==> config.mk <==
export PLATFORM = asap7
export DESIGN_NAME = bitvert_col_sched
export DESIGN_NICKNAME = d
export VERILOG_FILES = /design/src/rtl/bitvert_col_sched.sv
export SDC_FILE = /design/constraint.sdc
export NUM_CORES = 1
export LEC_CHECK = 0
export ABC_AREA = 1
export BUFFER_PORTS_ARGS = -buffer_cell BUFx2_ASAP7_75t_R
export CAP_MARGIN = 0
export CORE_MARGIN = 1
export CORE_UTILIZATION = 40
export CORNER = TC
export CTS_BUF_LIST = BUFx4_ASAP7_75t_R
export CTS_CLUSTER_SIZE = 25
export DETAILED_ROUTE_END_ITERATION = 6
export PLACE_DENSITY = 0.67
export RECOVER_POWER = 25
export SLEW_MARGIN = 0
export SYNTH_ARGS = -nofsm -noshare
export SYNTH_HDL_FRONTEND = slang
export SYNTH_SLANG_ARGS = --single-unit
==> constraint.sdc <==
# times in ps, capacitances in fF
create_clock -name clk -period 1440 [get_ports clk]
set_input_delay 216 -clock clk [delete_from_list [all_inputs] [get_ports clk]]
set_output_delay 216 -clock clk [all_outputs]
set_load 1 [all_outputs]
==> src/rtl/bitvert_col_sched.sv <==
// bitvert_col_sched: per-column control sequencer for a bit-serial
// activation MAC. A job latches the activations and their sum, then steps
// through PRIME, CLR, PRE, eight COL cycles (bit 7 down to 0), FLUSH and DONE,
// replaying one stored config word per bit column.
// Optional build macro SCHED_INTERNAL_SUM_EN: sum_act is computed here from
// act_in; otherwise it is latched from the sum_act_in port.
module bitvert_col_sched #(
  parameter int unsigned DATA_WIDTH = 8,
  parameter int unsigned VEC_LENGTH = 8,
  localparam int unsigned SEL_W  = $clog2(VEC_LENGTH) + 1,
  localparam int unsigned SUM_W  = $clog2(VEC_LENGTH) + DATA_WIDTH,
  localparam int unsigned N_SEL  = VEC_LENGTH / 2,
  localparam int unsigned ASEL_W = N_SEL * SEL_W,
  localparam int unsigned CFG_W  = ASEL_W + SEL_W + 6,
  localparam int unsigned ACT_W  = VEC_LENGTH * DATA_WIDTH
) (
  input  logic                    clk,
  input  logic                    reset,
  input  logic                    cfg_we,
  input  logic [2:0]              cfg_addr,
  input  logic [CFG_W-1:0]        cfg_wdata,
  input  logic                    start_valid,
  output logic                    start_ready,
  input  logic [ACT_W-1:0]        act_in,
`ifndef SCHED_INTERNAL_SUM_EN
  input  logic signed [SUM_W-1:0] sum_act_in,
`endif
  output logic                    busy,
  output logic                    done,
  output logic                    mac_en,
  output logic                    mac_rst,
  output logic [ACT_W-1:0]        act_out,
  output logic [ASEL_W-1:0]       act_sel,
  output logic [SEL_W-1:0]        hamming_sel,
  output logic                    hamming_sign,
  output logic signed [SUM_W-1:0] sum_act,
  output logic [2:0]              column_idx,
  output logic [2:0]              mul_const,
  output logic                    is_shift_mul,
  output logic                    is_msb,
  output logic                    is_skip_zero
);

  localparam int unsigned N_COL   = 8;
  localparam int unsigned COL_W   = 3;
  localparam int unsigned HSEL_LO = 6;
  localparam int unsigned ASEL_LO = HSEL_LO + SEL_W;
  localparam logic [SEL_W-1:0]  SEL_ZERO  = SEL_W'(VEC_LENGTH);
  localparam logic [ASEL_W-1:0] ASEL_ZERO = {N_SEL{SEL_ZERO}};
  localparam logic [COL_W-1:0]  COL_TOP   = COL_W'(N_COL - 1);

  typedef enum logic [2:0] {
    S_IDLE, S_PRIME, S_CLR, S_PRE, S_COL, S_FLUSH, S_DONE
  } state_t;

  state_t r_state, w_state_n;
  logic [COL_W-1:0] r_col, w_col_n, w_prev_idx;
  logic [CFG_W-1:0] r_cfg [N_COL];
  logic [CFG_W-1:0] w_cur, w_prev;
  logic             w_accept;

  logic [ACT_W-1:0]        r_act;
  logic signed [SUM_W-1:0] r_sum, w_sum;

  logic              r_start_ready, r_busy, r_done, r_mac_en, r_mac_rst;
  logic [ASEL_W-1:0] r_act_sel;
  logic [SEL_W-1:0]  r_hsel;
  logic              r_hsign, r_shift, r_msb, r_skip;
  logic [2:0]        r_mul, r_col_idx;

  logic              w_start_ready, w_busy, w_done, w_mac_en, w_mac_rst;
  logic [ASEL_W-1:0] w_act_sel;
  logic [SEL_W-1:0]  w_hsel;
  logic              w_hsign, w_shift, w_msb, w_skip;
  logic [2:0]        w_mul, w_col_idx;

`ifdef SCHED_INTERNAL_SUM_EN
  // Sign-extended sum of all activations at full SUM_W width.
  always_comb begin
    w_sum = '0;
    for (int unsigned i = 0; i < VEC_LENGTH; i++) begin
      w_sum = w_sum + SUM_W'($signed(act_in[i*DATA_WIDTH +: DATA_WIDTH]));
    end
  end
`else
  assign w_sum = sum_act_in;
`endif

  // Next state, column counter and next registered control values.
  always_comb begin
    w_state_n     = r_state;
    w_col_n       = r_col;
    w_accept      = 1'b0;
    w_start_ready = 1'b0;
    w_busy        = 1'b0;
    w_done        = 1'b0;
    w_mac_en      = 1'b0;
    w_mac_rst     = 1'b0;
    w_act_sel     = ASEL_ZERO;
    w_hsel        = SEL_ZERO;
    w_hsign       = 1'b0;
    w_mul         = 3'd0;
    w_shift       = 1'b0;
    w_msb         = 1'b0;
    w_skip        = 1'b1;
    w_col_idx     = 3'd0;
    w_prev_idx    = '0;
    w_cur         = '0;
    w_prev        = '0;

    case (r_state)
      S_IDLE: begin
        if (start_valid) begin
          w_accept  = 1'b1;
          w_state_n = S_PRIME;
        end
      end
      S_PRIME: w_state_n = S_CLR;
      S_CLR:   w_state_n = S_PRE;
      S_PRE: begin
        w_state_n = S_COL;
        w_col_n   = COL_TOP;
      end
      S_COL: begin
        if (r_col == '0) begin
          w_state_n = S_FLUSH;
          w_col_n   = COL_TOP;
        end else begin
          w_col_n = r_col - 3'd1;
        end
      end
      S_FLUSH: w_state_n = S_DONE;
      S_DONE:  w_state_n = S_IDLE;
      default: w_state_n = S_IDLE;
    endcase

    // Outputs are registered, so they are decoded from the state being entered.
    case (w_state_n)
      S_IDLE:  w_start_ready = 1'b1;
      S_PRIME: begin
        w_busy   = 1'b1;
        w_mac_en = 1'b1;
      end
      S_CLR: begin
        w_busy    = 1'b1;
        w_mac_rst = 1'b1;
      end
      S_PRE: begin
        w_busy    = 1'b1;
        w_act_sel = r_cfg[COL_TOP][ASEL_LO +: ASEL_W];
      end
      S_COL: begin
        w_busy     = 1'b1;
        w_mac_en   = 1'b1;
        w_prev_idx = w_col_n - 3'd1;
        w_cur      = r_cfg[w_col_n];
        w_prev     = r_cfg[w_prev_idx];
        w_col_idx  = w_col_n;
        w_msb      = (w_col_n == COL_TOP);
        w_hsel     = w_cur[HSEL_LO +: SEL_W];
        w_hsign    = w_cur[5];
        w_mul      = w_cur[4:2];
        w_shift    = w_cur[1];
        w_skip     = w_cur[0];
        // act_sel runs one column ahead of the rest of the controls.
        w_act_sel  = (w_col_n == '0) ? ASEL_ZERO : w_prev[ASEL_LO +: ASEL_W];
      end
      S_FLUSH: begin
        w_busy   = 1'b1;
        w_mac_en = 1'b1;
      end
      S_DONE: begin
        w_busy = 1'b1;
        w_done = 1'b1;
      end
      default: w_start_ready = 1'b1;
    endcase
  end

  // State, counter and control output registers.
  always_ff @(posedge clk or posedge reset) begin
    if (reset) begin
      r_state       <= S_IDLE;
      r_col         <= COL_TOP;
      r_start_ready <= 1'b1;
      r_busy        <= 1'b0;
      r_done        <= 1'b0;
      r_mac_en      <= 1'b0;
      r_mac_rst     <= 1'b0;
      r_act_sel     <= ASEL_ZERO;
      r_hsel        <= SEL_ZERO;
      r_hsign       <= 1'b0;
      r_mul         <= 3'd0;
      r_shift       <= 1'b0;
      r_msb         <= 1'b0;
      r_skip        <= 1'b1;
      r_col_idx     <= 3'd0;
    end else begin
      r_state       <= w_state_n;
      r_col         <= w_col_n;
      r_start_ready <= w_start_ready;
      r_busy        <= w_busy;
      r_done        <= w_done;
      r_mac_en      <= w_mac_en;
      r_mac_rst     <= w_mac_rst;
      r_act_sel     <= w_act_sel;
      r_hsel        <= w_hsel;
      r_hsign       <= w_hsign;
      r_mul         <= w_mul;
      r_shift       <= w_shift;
      r_msb         <= w_msb;
      r_skip        <= w_skip;
      r_col_idx     <= w_col_idx;
    end
  end

  // Column config buffer; writable only while idle.
  always_ff @(posedge clk or posedge reset) begin
    if (reset) begin
      for (int unsigned i = 0; i < N_COL; i++) r_cfg[i] <= '0;
    end else if (cfg_we && (r_state == S_IDLE)) begin
      r_cfg[cfg_addr] <= cfg_wdata;
    end
  end

  // Job operands, held from acceptance until the next accepted start.
  always_ff @(posedge clk or posedge reset) begin
    if (reset) begin
      r_act <= '0;
      r_sum <= '0;
    end else if (w_accept) begin
      r_act <= act_in;
      r_sum <= w_sum;
    end
  end

  assign start_ready  = r_start_ready;
  assign busy         = r_busy;
  assign done         = r_done;
  assign mac_en       = r_mac_en;
  assign mac_rst      = r_mac_rst;
  assign act_out      = r_act;
  assign sum_act      = r_sum;
  assign act_sel      = r_act_sel;
  assign hamming_sel  = r_hsel;
  assign hamming_sign = r_hsign;
  assign mul_const    = r_mul;
  assign is_shift_mul = r_shift;
  assign is_msb       = r_msb;
  assign is_skip_zero = r_skip;
  assign column_idx   = r_col_idx;

endmodule

=== After elaboration in Yosys (flattened, before gate mapping) ===
Cells that the tools add are included.

* $add $sub $neg: 2
* Magnitude comparators: 4
* Bitwise gates (word level): 3
* Reduce and logical (&&, ||, !) cells: 7
* Muxes and demuxes: 30
* Equal/unequal tests: 12

{| class="wikitable"
|+ Operator list
! cell !! count
|-
| $bwmux W208 || 1
|-
| $bmux W26 S3 || 2
|-
| $demux W26 S3 || 1
|-
| $mux W26 || 3
|-
| $pmux W16 S2 || 1
|-
| $mux W10 || 2
|-
| $eq A3 B3 Y1 const B || 6
|-
| $pmux W3 S6 || 1
|-
| $mux W16 || 1
|-
| $mux W3 || 5
|-
| $eq A3 B2 Y1 const B || 4
|-
| $ge A4 B4 Y1 const B || 3
|-
| $not A3 Y4 || 3
|-
| $mux W1 || 11
|-
| $logic_not A3 Y1 || 3
|-
| $eq A3 B1 Y1 const B || 2
|-
| $pmux W3 S2 || 1
|-
| $reduce_or A6 Y1 || 1
|-
| $sub A3 B1 Y3 const B || 2
|-
| $lt A4 B1 Y1 const B || 1
|-
| $mux W4 || 1
|-
| $reduce_or A3 Y1 || 1
|-
| $logic_and A1 B1 Y1 || 2
|}

* Bits of input ports: 108
* Bits in registers: 324
* Output and inout bits: 110
* Word-level logic and storage cells: 83

=== Logic depth before layout (Yosys ltp) ===
Gate-level depths: netlist of the first run.

* Depth in word-level cells: 10
* Depth in mapped cells: 14
* Gate-level depth less buffers: 11

=== Least setup slack after synthesis of the first run ===
No wires, ideal clock.

* Kind: input -> register
* Start: in start_valid
* End: reg r_hsel[0], in the netlist hamming_sel[0]
* Data required time: 1417.8 ps
* Setup slack: 1028.3 ps
* Buffers on the path: 2
* Arrival: 389.6 ps
* Stages on the path: 11
* Path through: NAND2x2 > NAND2x1 > INVx1 > NAND2x1 > NOR2x1 > BUFx6f > NAND2x2 > INVx2 > BUFx6f > OAI21x1 > NAND2x1

* Word-level cells in the longest chain between the ends: 4

{| class="wikitable"
|+ RTL lines
! element !! line !! source
|-
| start: declaration || 22 || <nowiki>input logic start_valid,</nowiki>
|-
| $mux W3 || 113 || <nowiki>if (start_valid) begin</nowiki>
|-
| $pmux W3 S6 || 111 || <nowiki>case (r_state)</nowiki>
|-
| named net w_state_n[0] || 56 || <nowiki>state_t r_state, w_state_n;</nowiki>
|-
| $eq A3 B3 Y1 || -- ||
|-
| $mux W4 || 138 || <nowiki>case (w_state_n)</nowiki>
|-
| named net w_hsel[0] || 73 || <nowiki>logic [SEL_W-1:0] w_hsel;</nowiki>
|-
| end signal: assignment || 207 || <nowiki>r_hsel <= w_hsel;</nowiki>
|-
| end: declaration || 67 || <nowiki>logic [SEL_W-1:0] r_hsel;</nowiki>
|}

The timed path passes the listed nets, and every way through them passes these cells.
A chain may end at the register's enable or synchronous reset.

==> run summary, run 1 <==
Required @ worst endpoint - 1494 ps
Syn Std Cell Area - 231 um^2
Gr usage total - 9.24%
Register-to-register path setup slack - 795 ps
Most instantiated cells after synthesis - 324 x AO21x1, 324 x DFFASRHQNx1, 250 x NOR2x1, 173 x INVx1, 100 x BUFx2
WL final - 5240 um
Max incr delay on CP - 498 ps
Comb pwr share - 45.4%
Ys flop type - DFFASRHQNx1
Crit path DAT - 1083 ps
Slew @ Worst Pin - 1295 ps
Switching Fraction - 38.4%
Max-cap violations - 1
Crit path cell chain - BUFx2 -> INVx1 -> BUFx10
Pwr per Cell Area - 5090 nW/um^2
Final Util - 47.1%
Mapped Cells - 1588
Total CTS buffers - 56
Via density - 6.93
Status - finished, violations left
Worst-Skew Late Latency - 105 ps
Clk buf depth - 3
DRT M2 WL - 2080 um
Crit path kind - input pin to async pin
Clock tree from TritonCTS - done
Largest net degree at the start of global routing - 177
Synth top area cells - DFFASRHQNx1 53%, AO21x1 12%, NOR2x1 9.5%
Crit-path max FO - 176
#FFs+latches synth - 324
Setup Skew - 8.04 ps
Postcts setup bufs - 0
Row cnt - 88
DR WL/cell - 2.28 um
Setup TNS - 0 ps
Sequential area share after synthesis - 53.2%
Unique cell type count in the Yosys netlist - 29
Start point of the critical path - reset
M4 wire length - 640 um
First-pass GRT wire length - 8100 um
Worst R2R Path Depth - 10
Vias - 15.9k
# DRC - 0
GR Overflow Total - 0
IO Pins - 218
Area Overhead vs Synth - 16.1%
F_max - 0.972 GHz
Slew HR - -305%
RSZ-0062 raised after global routing - no
Max-slew violation count - 237
Initial DRC Count - 471
# diodes - 0
Crit Reg-Reg Startpoint - r_state[0]
DP Wirelength - 3230 um
Share of cells above drive strength 1 - 17.6%
Clock sink count - 324
Number of port buffers - 217
Ys async rst share - 100%
Placed Cells - 2213
Final setup viols - 0
Clk pwr share - 14.3%
Vias in the first global route - 14.6k
VDD IR max - 0.00172 V
Reg2Reg Capture Point - act_sel[10]
Part of the power in registers - 40.3%
Die area - 678 um^2
Sw Pwr - 524 uW
Dominant cell type by area after synthesis - DFFASRHQNx1
Endpoints failing hold - 0
H-tree lvl count - 2
CTS resizes - 0
CP Capture Point - act_sel[11]
Final min period - 1029 ps
CP startpoint kind - input pin
Final nets - 2203
Placeable Area - 570 um^2
Pint - 841 uW
Element type at the critical path end - async pin
Wire length on M3 - 2360 um
Fillers - 2910
Violated checks - capacitance limit, slew limit
LEAKAGE - 0.162 uW
Average cell area after synthesis - 0.145 um^2
Drt first pass iters - 4
Starting Density - 40.5%
Die height - 26.0 um
Share of the synthesized area in the top cell type - 53.2%
Hold Slack - 69.6 ps
Hold Path Class - register to register
Crit-path slowest cell - INVx1
DRT antenna net count - 0
CTS Hold Bufs - 0
Final Wtd Congestion - 0.567
Tcrit/Tclk final - 71.5%
Die Wd - 26.0 um
Ys Warns - 1
Final std cells w/o fill - 2301
CTS clk-pin slew, worst paths - 16 ps
Root Buffer - BUFx4
## logic make-up after synthesis
| group | share of synthesized area, % |
|---|---|
| AO/OA/AOI/OAI | 21.2 |
| flip-flops | 53.2 |
| AND/OR/NAND/NOR | 18.4 |
| XOR/XNOR | 0.208 |
| other | 0.0189 |
| buffers and inverters | 7.05 |
## registers in the layout, summed over array words and instances (netlist names), 3 cells and up
register and count:
hamming_sel 4, column_idx 3, mul_const 3, r_col 3
r_cfg 208, r_state 3, sum_act 11, act_sel 16
act_out 64
## worst min path at each step
stage / start / to / slack (ps) / cells past startpoint
2_1_floorplan: r_cfg[25] / act_sel[15] / 71 / 2
3_3_place_gp: act_out[16] / act_out[16] / 69 / 2
3_5_place_dp: act_out[25] / act_out[25] / 69 / 2
4_1_cts: act_out[25] / act_out[25] / 69 / 2
5_1_grt: act_out[3] / act_out[3] / 71 / 2
6_report: act_out[22] / act_out[22] / 70 / 2
## per-layer routing
| layer | part of all wire (%) | global-route usage, % | up-vias |
|---|---|---|---|
| M5 | 3.0 | 2.12 | 0 |
| M6 | 0 | 0 | 0 |
| M1 | - | - | 5832 |
| M4 | 12 | 2.76 | 141 |
| M7 | 0 | 0 | - |
| M2 | 40 | 23.9 | 8955 |
| M3 | 45 | 17.0 | 1014 |
## cell type report
| class | count | area, um^2 | share of cell area [%] |
|---|---|---|---|
| Tap cell | 176 | 5.13 | 1.91 |
| Sequential cell | 324 | 123 | 45.8 |
| Clock buffer | 81 | 8.27 | 3.08 |
| Tie cell | 324 | 14.2 | 5.29 |
| Multi-Input combinational cell | 974 | 91.8 | 34.2 |
| Clock inverter | 7 | 0.452 | 0.169 |
| Inverter | 181 | 8.05 | 3.00 |
| Timing Repair Buffer | 234 | 17.4 | 6.50 |
## placed cells by master, fill, tap and decap left out, types with 80 or more instances in the layout
cell           n
AND3x1        94
AO21x1       324
BUFx2        217
BUFx4         81
DFFASRHQNx1  324
INVx1        174
NAND2x1       83
NOR2x1       250
OAI21x1       80
TIEHIx1      324
## power groups by stage
stage	Combinational, uW	Sequential [uW]	Clock, uW
CTS	620	550	198
global route	654	559	208
detailed placement	618	556	0
finish	620	551	195
global placement	612	555	0
floorplan	522	545	0
## through the flow
stage	total power, uW	instance area (um^2)	setup slack, ps
floorplan	1070	245	600
global placement	1170	260	671
detailed placement	1170	260	667
CTS	1370	268	784
global route	1420	268	420
finish	1370	268	411
## critical path, delay by kind of cell
family	cells	cell delay [ps]
buf+inv	3	710
(Power assumes the default switching activity.)
==> run 2, diff against run 1 <==
- clock period: 1440 -> 870 ps (I/O delays scaled with it)
==> run summary, run 2 (synthesis results as in run 1) <==
CTS clk-pin slew, worst paths - 17 ps (about the same)
Sw Pwr - 875 uW (+67%)
DRT antenna net count - 0 (unchanged)
Slew @ Worst Pin - 697 ps (-597 ps)
Worst path most repeated cell - BUFx2
Slew HR - -118% (+190 points)
Pint - 1400 uW (+67%)
Crit-path slowest cell - INVx1
Setup TNS - 0 ps (unchanged)
# DRC - 0 (unchanged)
Die area - 678 um^2 (unchanged)
Number of port buffers - 217 (unchanged)
Switching Fraction - 38.4% (about the same)
VDD IR max - 0.00279 V (+62%)
Violated checks - capacitance limit, slew limit
IO Pins - 218 (unchanged)
Part of the power in registers - 40.0% (-0.3 points)
Comb pwr share - 45.1% (-0.3 points)
Tcrit/Tclk final - 78.7%
Pwr per Cell Area - 8470 nW/um^2 (+66%)
Max-slew violation count - 175 (-26%)
DR WL/cell - 2.32 um (+1.8%)
Final std cells w/o fill - 2309 (+0.35%)
WL final - 5350 um (+2.1%)
Hold Crit Start - cfg_wdata[1]
CTS resizes - 0 (unchanged)
Starting Density - 40.5% (unchanged)
Largest reg by FF count - r_cfg
Die height - 26.0 um (unchanged)
Hold-critical path depth - 2 (unchanged)
Crit-path max FO - 105 (-40%)
CP startpoint kind - input pin
Drt first pass iters - 4 (unchanged)
# diodes - 0 (unchanged)
F_max - 1.46 GHz
Root Buffer - BUFx4
DP Wirelength - 3340 um (+3.2%)
CP delay by family, top - buffers and inverters
Clk buf depth - 3 (unchanged)
CTS Hold Bufs - 0 (unchanged)
Seq. cell area - 123 um^2 (unchanged)
Required @ worst endpoint - 948 ps (-546 ps)
Multi-input gate area - 91.8 um^2 (unchanged)
Postcts setup bufs - 0 (unchanged)
Crit path cell chain - BUFx2 -> INVx1 -> BUFx2 -> BUFx24
Worst-Skew Late Latency - 107 ps (about the same)
Critical path buffers and inverters - 4 (+1)
Register-to-register path setup slack - 247 ps (-548 ps)
Area Overhead vs Synth - 16.6%
LEAKAGE - 0.163 uW (+0.88%)
Vias in the first global route - 14.6k (-0.37%)
Share of cells above drive strength 1 - 17.9% (+0.36 points)
Crit path kind - input pin to async pin
Fillers - 2868 (-1.4%)
Endpoints failing hold - 0 (unchanged)
GR Overflow Total - 0 (unchanged)
Row cnt - 88 (unchanged)
H-tree lvl count - 2 (unchanged)
Most frequent cells in the layout - 324 x AO21x1, 324 x DFFASRHQNx1, 324 x TIEHIx1, 250 x NOR2x1, 219 x BUFx2
Clk pwr share - 14.9% (+0.6 points)
Crit Reg-Reg Startpoint - r_state[0]
Via density - 7.08 (+2.1%)
Largest net degree at the start of global routing - 154 (-13%)
Final Wtd Congestion - 0.581 (+2.5%)
Hold Slack - 55.0 ps (-14.6 ps)
Initial DRC Count - 536 (+14%)
Crit path DAT - 762 ps (-321 ps)
Clock sink count - 324 (unchanged)
Max-cap violations - 1 (unchanged)
Placeable Area - 570 um^2 (unchanged)
Hold Path Class - input pin to register
Max reg flops - 208 (unchanged)
Total CTS buffers - 57 (+1.8%)
Setup Skew - 8.02 ps (-0.0267 ps)
Clock tree from TritonCTS - done
Hold EP - r_cfg[105]
Reg2Reg Capture Point - act_sel[12]
Final nets - 2205 (+0.091%)
Die Wd - 26.0 um (unchanged)
Max incr delay on CP - 260 ps (-238 ps)
Vias - 16.3k (+2.5%)
Final setup viols - 0 (unchanged)
Placed Cells - 2213 (unchanged)
RSZ-0062 raised after global routing - no
Worst R2R Path Depth - 10 (unchanged)
Element type at the critical path end - async pin
First-pass GRT wire length - 8180 um (+0.99%)
Status - finished, violations left
Gr usage total - 9.37% (+0.13 points)
Final min period - 685 ps
run 2: worst max-delay path by stage:
stage | start | endpoint | slack [ps] | cells past startpoint
2_1_floorplan | reset | act_sel[11] | 115 | 1
3_3_place_gp | r_state[1] | act_sel[10] | 272 | 10
3_5_place_dp | r_state[1] | act_sel[12] | 258 | 10
4_1_cts | r_state[1] | act_sel[6] | 255 | 10
5_1_grt | reset | act_sel[7] | 186 | 4
6_report | reset | act_sel[11] | 185 | 4
run 2: per-stage QoR:
| stage | util (%) | setup WS, ps | total power [uW] | area, um^2 |
|---|---|---|---|---|
| global placement | 45.6 | 272 | 1930 | 260 |
| finish | 47.3 | 185 | 2280 | 269 |
| detailed placement | 45.6 | 258 | 1950 | 260 |
| CTS | 47.2 | 255 | 2280 | 269 |
| global route | 47.3 | 186 | 2370 | 269 |
| floorplan | - | 115 | 1770 | 245 |
run 2: worst register-to-register path, stage delays in order, from the launching register on:
cell and delay, ps:
DFFASRHQNx1 87, INVx2 46, AND3x1 118, INVx1 57, OAI21x1 20, BUFx3 95, NAND2x1 85, OR2x2 49
AOI21x1 14, NOR2x1 16, OAI21x1 14
run 2: per-layer routing:
layer	wire [um]	track usage (%)	vias to the layer above	share of wire, %
M1	-	-	5841	-
M2	2070	24.1	9178	39
M3	2380	17.0	1165	45
M4	744	3.28	153	14
M5	157	2.05	0	2.9
M6	0	0	0	0
M7	0	0	-	0
run 2: power by group through the flow:
stage	registers [uW]	logic [uW]	clock network [uW]
after detailed placement	921	1020	0
final	912	1030	339
after floorplan	903	863	0
after CTS	911	1030	345
after global placement	919	1010	0
after global routing	924	1080	362
run 2: area by class of cell:
| cell class | count | area share (%) |
|---|---|---|
| clock buffer | 87 | 3.30 |
| clock inverter | 8 | 0.206 |
| inverter | 181 | 2.99 |
| multi-input combinational | 974 | 34.1 |
| sequential | 324 | 45.6 |
| tap | 176 | 1.91 |
| tie | 324 | 5.26 |
| timing repair buffer | 235 | 6.60 |
==> run 3, diff against run 2 <==
- clock period: 870 -> 620 ps (I/O delays scaled with it)
==> run summary, run 3 (synthesis results as in run 1) <==
Status - finished, violations left
Violated checks - capacitance limit, slew limit
Drt first pass iters - 4 (unchanged)
Required @ worst endpoint - 705 ps (-243 ps)
Share of cells above drive strength 1 - 18.4% (+0.46 points)
Final nets - 2216 (+0.50%)
Area Overhead vs Synth - 16.9%
Clk buf depth - 3 (unchanged)
Number of port buffers - 217 (unchanged)
VDD IR max - 0.00391 V (+40%)
Largest reg by FF count - r_cfg
Final setup viols - 0 (unchanged)
Final Power - 3190 uW (+40%)
Crit path cell chain - NAND2x2 -> NOR3x1 -> NAND3x1 -> AOI21x1 -> INVx2 -> NAND2x1 -> INVx1 -> OAI21x1 -> NAND2x1
Row cnt - 88 (unchanged)
Element type at the critical path end - register
Total CTS buffers - 57 (unchanged)
Worst-Skew Late Latency - 108 ps (about the same)
Postcts setup bufs - 0 (unchanged)
# DRC - 0 (unchanged)
F_max - 2.14 GHz
Die Wd - 26.0 um (unchanged)
Part of the power in registers - 40.2% (+0.2 points)
WL final - 5360 um (+0.24%)
Placeable Area - 570 um^2 (unchanged)
Max-cap violations - 1 (unchanged)
# diodes - 0 (unchanged)
Die height - 26.0 um (unchanged)
Clock tree from TritonCTS - done
Die area - 678 um^2 (unchanged)
IO Pins - 218 (unchanged)
Switching Fraction - 38.7% (+0.32 points)
Crit path kind - register to register
Crit-path slowest cell - DFFASRHQNx1
First-pass GRT wire length - 8170 um (-0.15%)
Comb pwr share - 45.3% (+0.2 points)
Clk pwr share - 14.6% (-0.3 points)
Critical path buffers and inverters - 2 (-2)
CTS clk-pin slew, worst paths - 19 ps (about the same)
Vias in the first global route - 14.3k (-1.8%)
Initial DRC Count - 373 (-30%)
Endpoints failing hold - 0 (unchanged)
Vias - 16.2k (-0.56%)
GR Overflow Total - 0 (unchanged)
Crit-path max FO - 18 (-83%)
DRT antenna net count - 0 (unchanged)
Setup Skew - 9.95 ps (+1.93 ps)
Starting Density - 40.5% (unchanged)
Most frequent cells in the layout - 324 x AO21x1, 324 x DFFASRHQNx1, 324 x TIEHIx1, 250 x NOR2x1, 220 x BUFx2
Hold Path Class - input pin to register
Setup TNS - 0 ps (unchanged)
H-tree lvl count - 2 (unchanged)
Clock sink count - 324 (unchanged)
Final Wtd Congestion - 0.579 (-0.38%)
Fillers - 2910 (+1.5%)
Max incr delay on CP - 116 ps (-144 ps)
Setup WS post-layout - 152 ps (-33.5 ps)
CP delay by family, top - simple AND/OR/NAND/NOR gates
Pint - 1960 uW (+39%)
Crit path DAT - 553 ps (-209 ps)
Max reg flops - 208 (unchanged)
Final min period - 468 ps
RSZ-0062 raised after global routing - no
Via density - 7.00 (-1.1%)
CTS resizes - 0 (unchanged)
Root Buffer - BUFx4
Largest net degree at the start of global routing - 120 (-22%)
DR WL/cell - 2.31 um (-0.28%)
Slew HR - -52.9% (+65 points)
Sw Pwr - 1240 uW (+41%)
Pre-CTS WS - 156 ps (-102 ps)
Worst path most repeated cell - NAND2x1
Slew @ Worst Pin - 489 ps (-208 ps)
Max-slew violation count - 53 (-70%)
LEAKAGE - 0.164 uW (+0.73%)
CP startpoint kind - register
Pwr per Cell Area - 11800 nW/um^2 (+40%)
Gr usage total - 9.43% (+0.059 points)
Multi-input gate area - 91.8 um^2 (unchanged)
Seq. cell area - 123 um^2 (unchanged)
DP Wirelength - 3490 um (+4.5%)
Tcrit/Tclk final - 75.5%
## run 3: changes by cell type in the layout (fill, tap and decap cells not counted), sizes merged
cell,change
INV,+7
BUF,+5
## run 3: worst paths after layout
| kind | endpoint | cells past startpoint | from | slack (ps) |
|---|---|---|---|---|
| max in group asynchronous | r_cfg[79] | 5 | reset | 189 |
| hold reg to reg | act_out[18] | 2 | act_out[18] | 69 |
| setup / recovery | hamming_sel[0] | 9 | r_state[1] | 152 |
| hold / removal | r_cfg[169] | 2 | cfg_wdata[13] | 17 |
| setup reg to reg | hamming_sel[0] | 9 | r_state[1] | 152 |
| min in group asynchronous | r_cfg[66] | 3 | reset | 133 |
## run 3: layout make-up
type | count | area share, %
clock buffer | 81 | 3.06
clock inverter | 15 | 0.356
inverter | 181 | 2.99
multi-input combinational | 974 | 34.0
sequential | 324 | 45.5
tap | 176 | 1.90
tie | 324 | 5.25
timing repair buffer | 246 | 6.93
## run 3: routing by layer
metal	wire length (um)	global-route usage, %
M7	0	0
M2	2130	24.4
M4	763	3.38
M3	2330	16.9
M5	137	2.09
M6	0	0
## run 3: per-stage QoR
step | cells | area [um^2] | hold slack [ps] | util (%)
6_report | 2321 | 270 | 17.3 | 47.4
4_1_cts | 2319 | 270 | 10.6 | 47.4
5_1_grt | 2321 | 270 | 4.92 | 47.4
3_3_place_gp | 2223 | 261 | 69.5 | 45.7
3_5_place_dp | 2223 | 261 | 69.6 | 45.7
2_1_floorplan | 1911 | 245 | 71.1 | -
## run 3: repair_timing
item,4_1_cts,5_1_grt
setup endpoints to repair,0,0
hold buffers,0,1
hold endpoints to repair,0,17
## run 3: power groups by stage
| stage | sequential [uW] | combinational, uW | clock [uW] |
|---|---|---|---|
| floorplan | 1260 | 1210 | 0 |
| global route | 1300 | 1520 | 497 |
| global placement | 1290 | 1430 | 0 |
| CTS | 1280 | 1440 | 472 |
| finish | 1280 | 1450 | 465 |
| detailed placement | 1290 | 1440 | 0 |
## run 3: worst reg2reg max path, stage by stage, from the launching register on
cell,delay [ps]
DFFASRHQNx1,116
NAND2x2,53
NOR3x1,44
NAND3x1,27
AOI21x1,33
INVx2,21
NAND2x1,20
INVx1,79
OAI21x1,36
NAND2x1,20
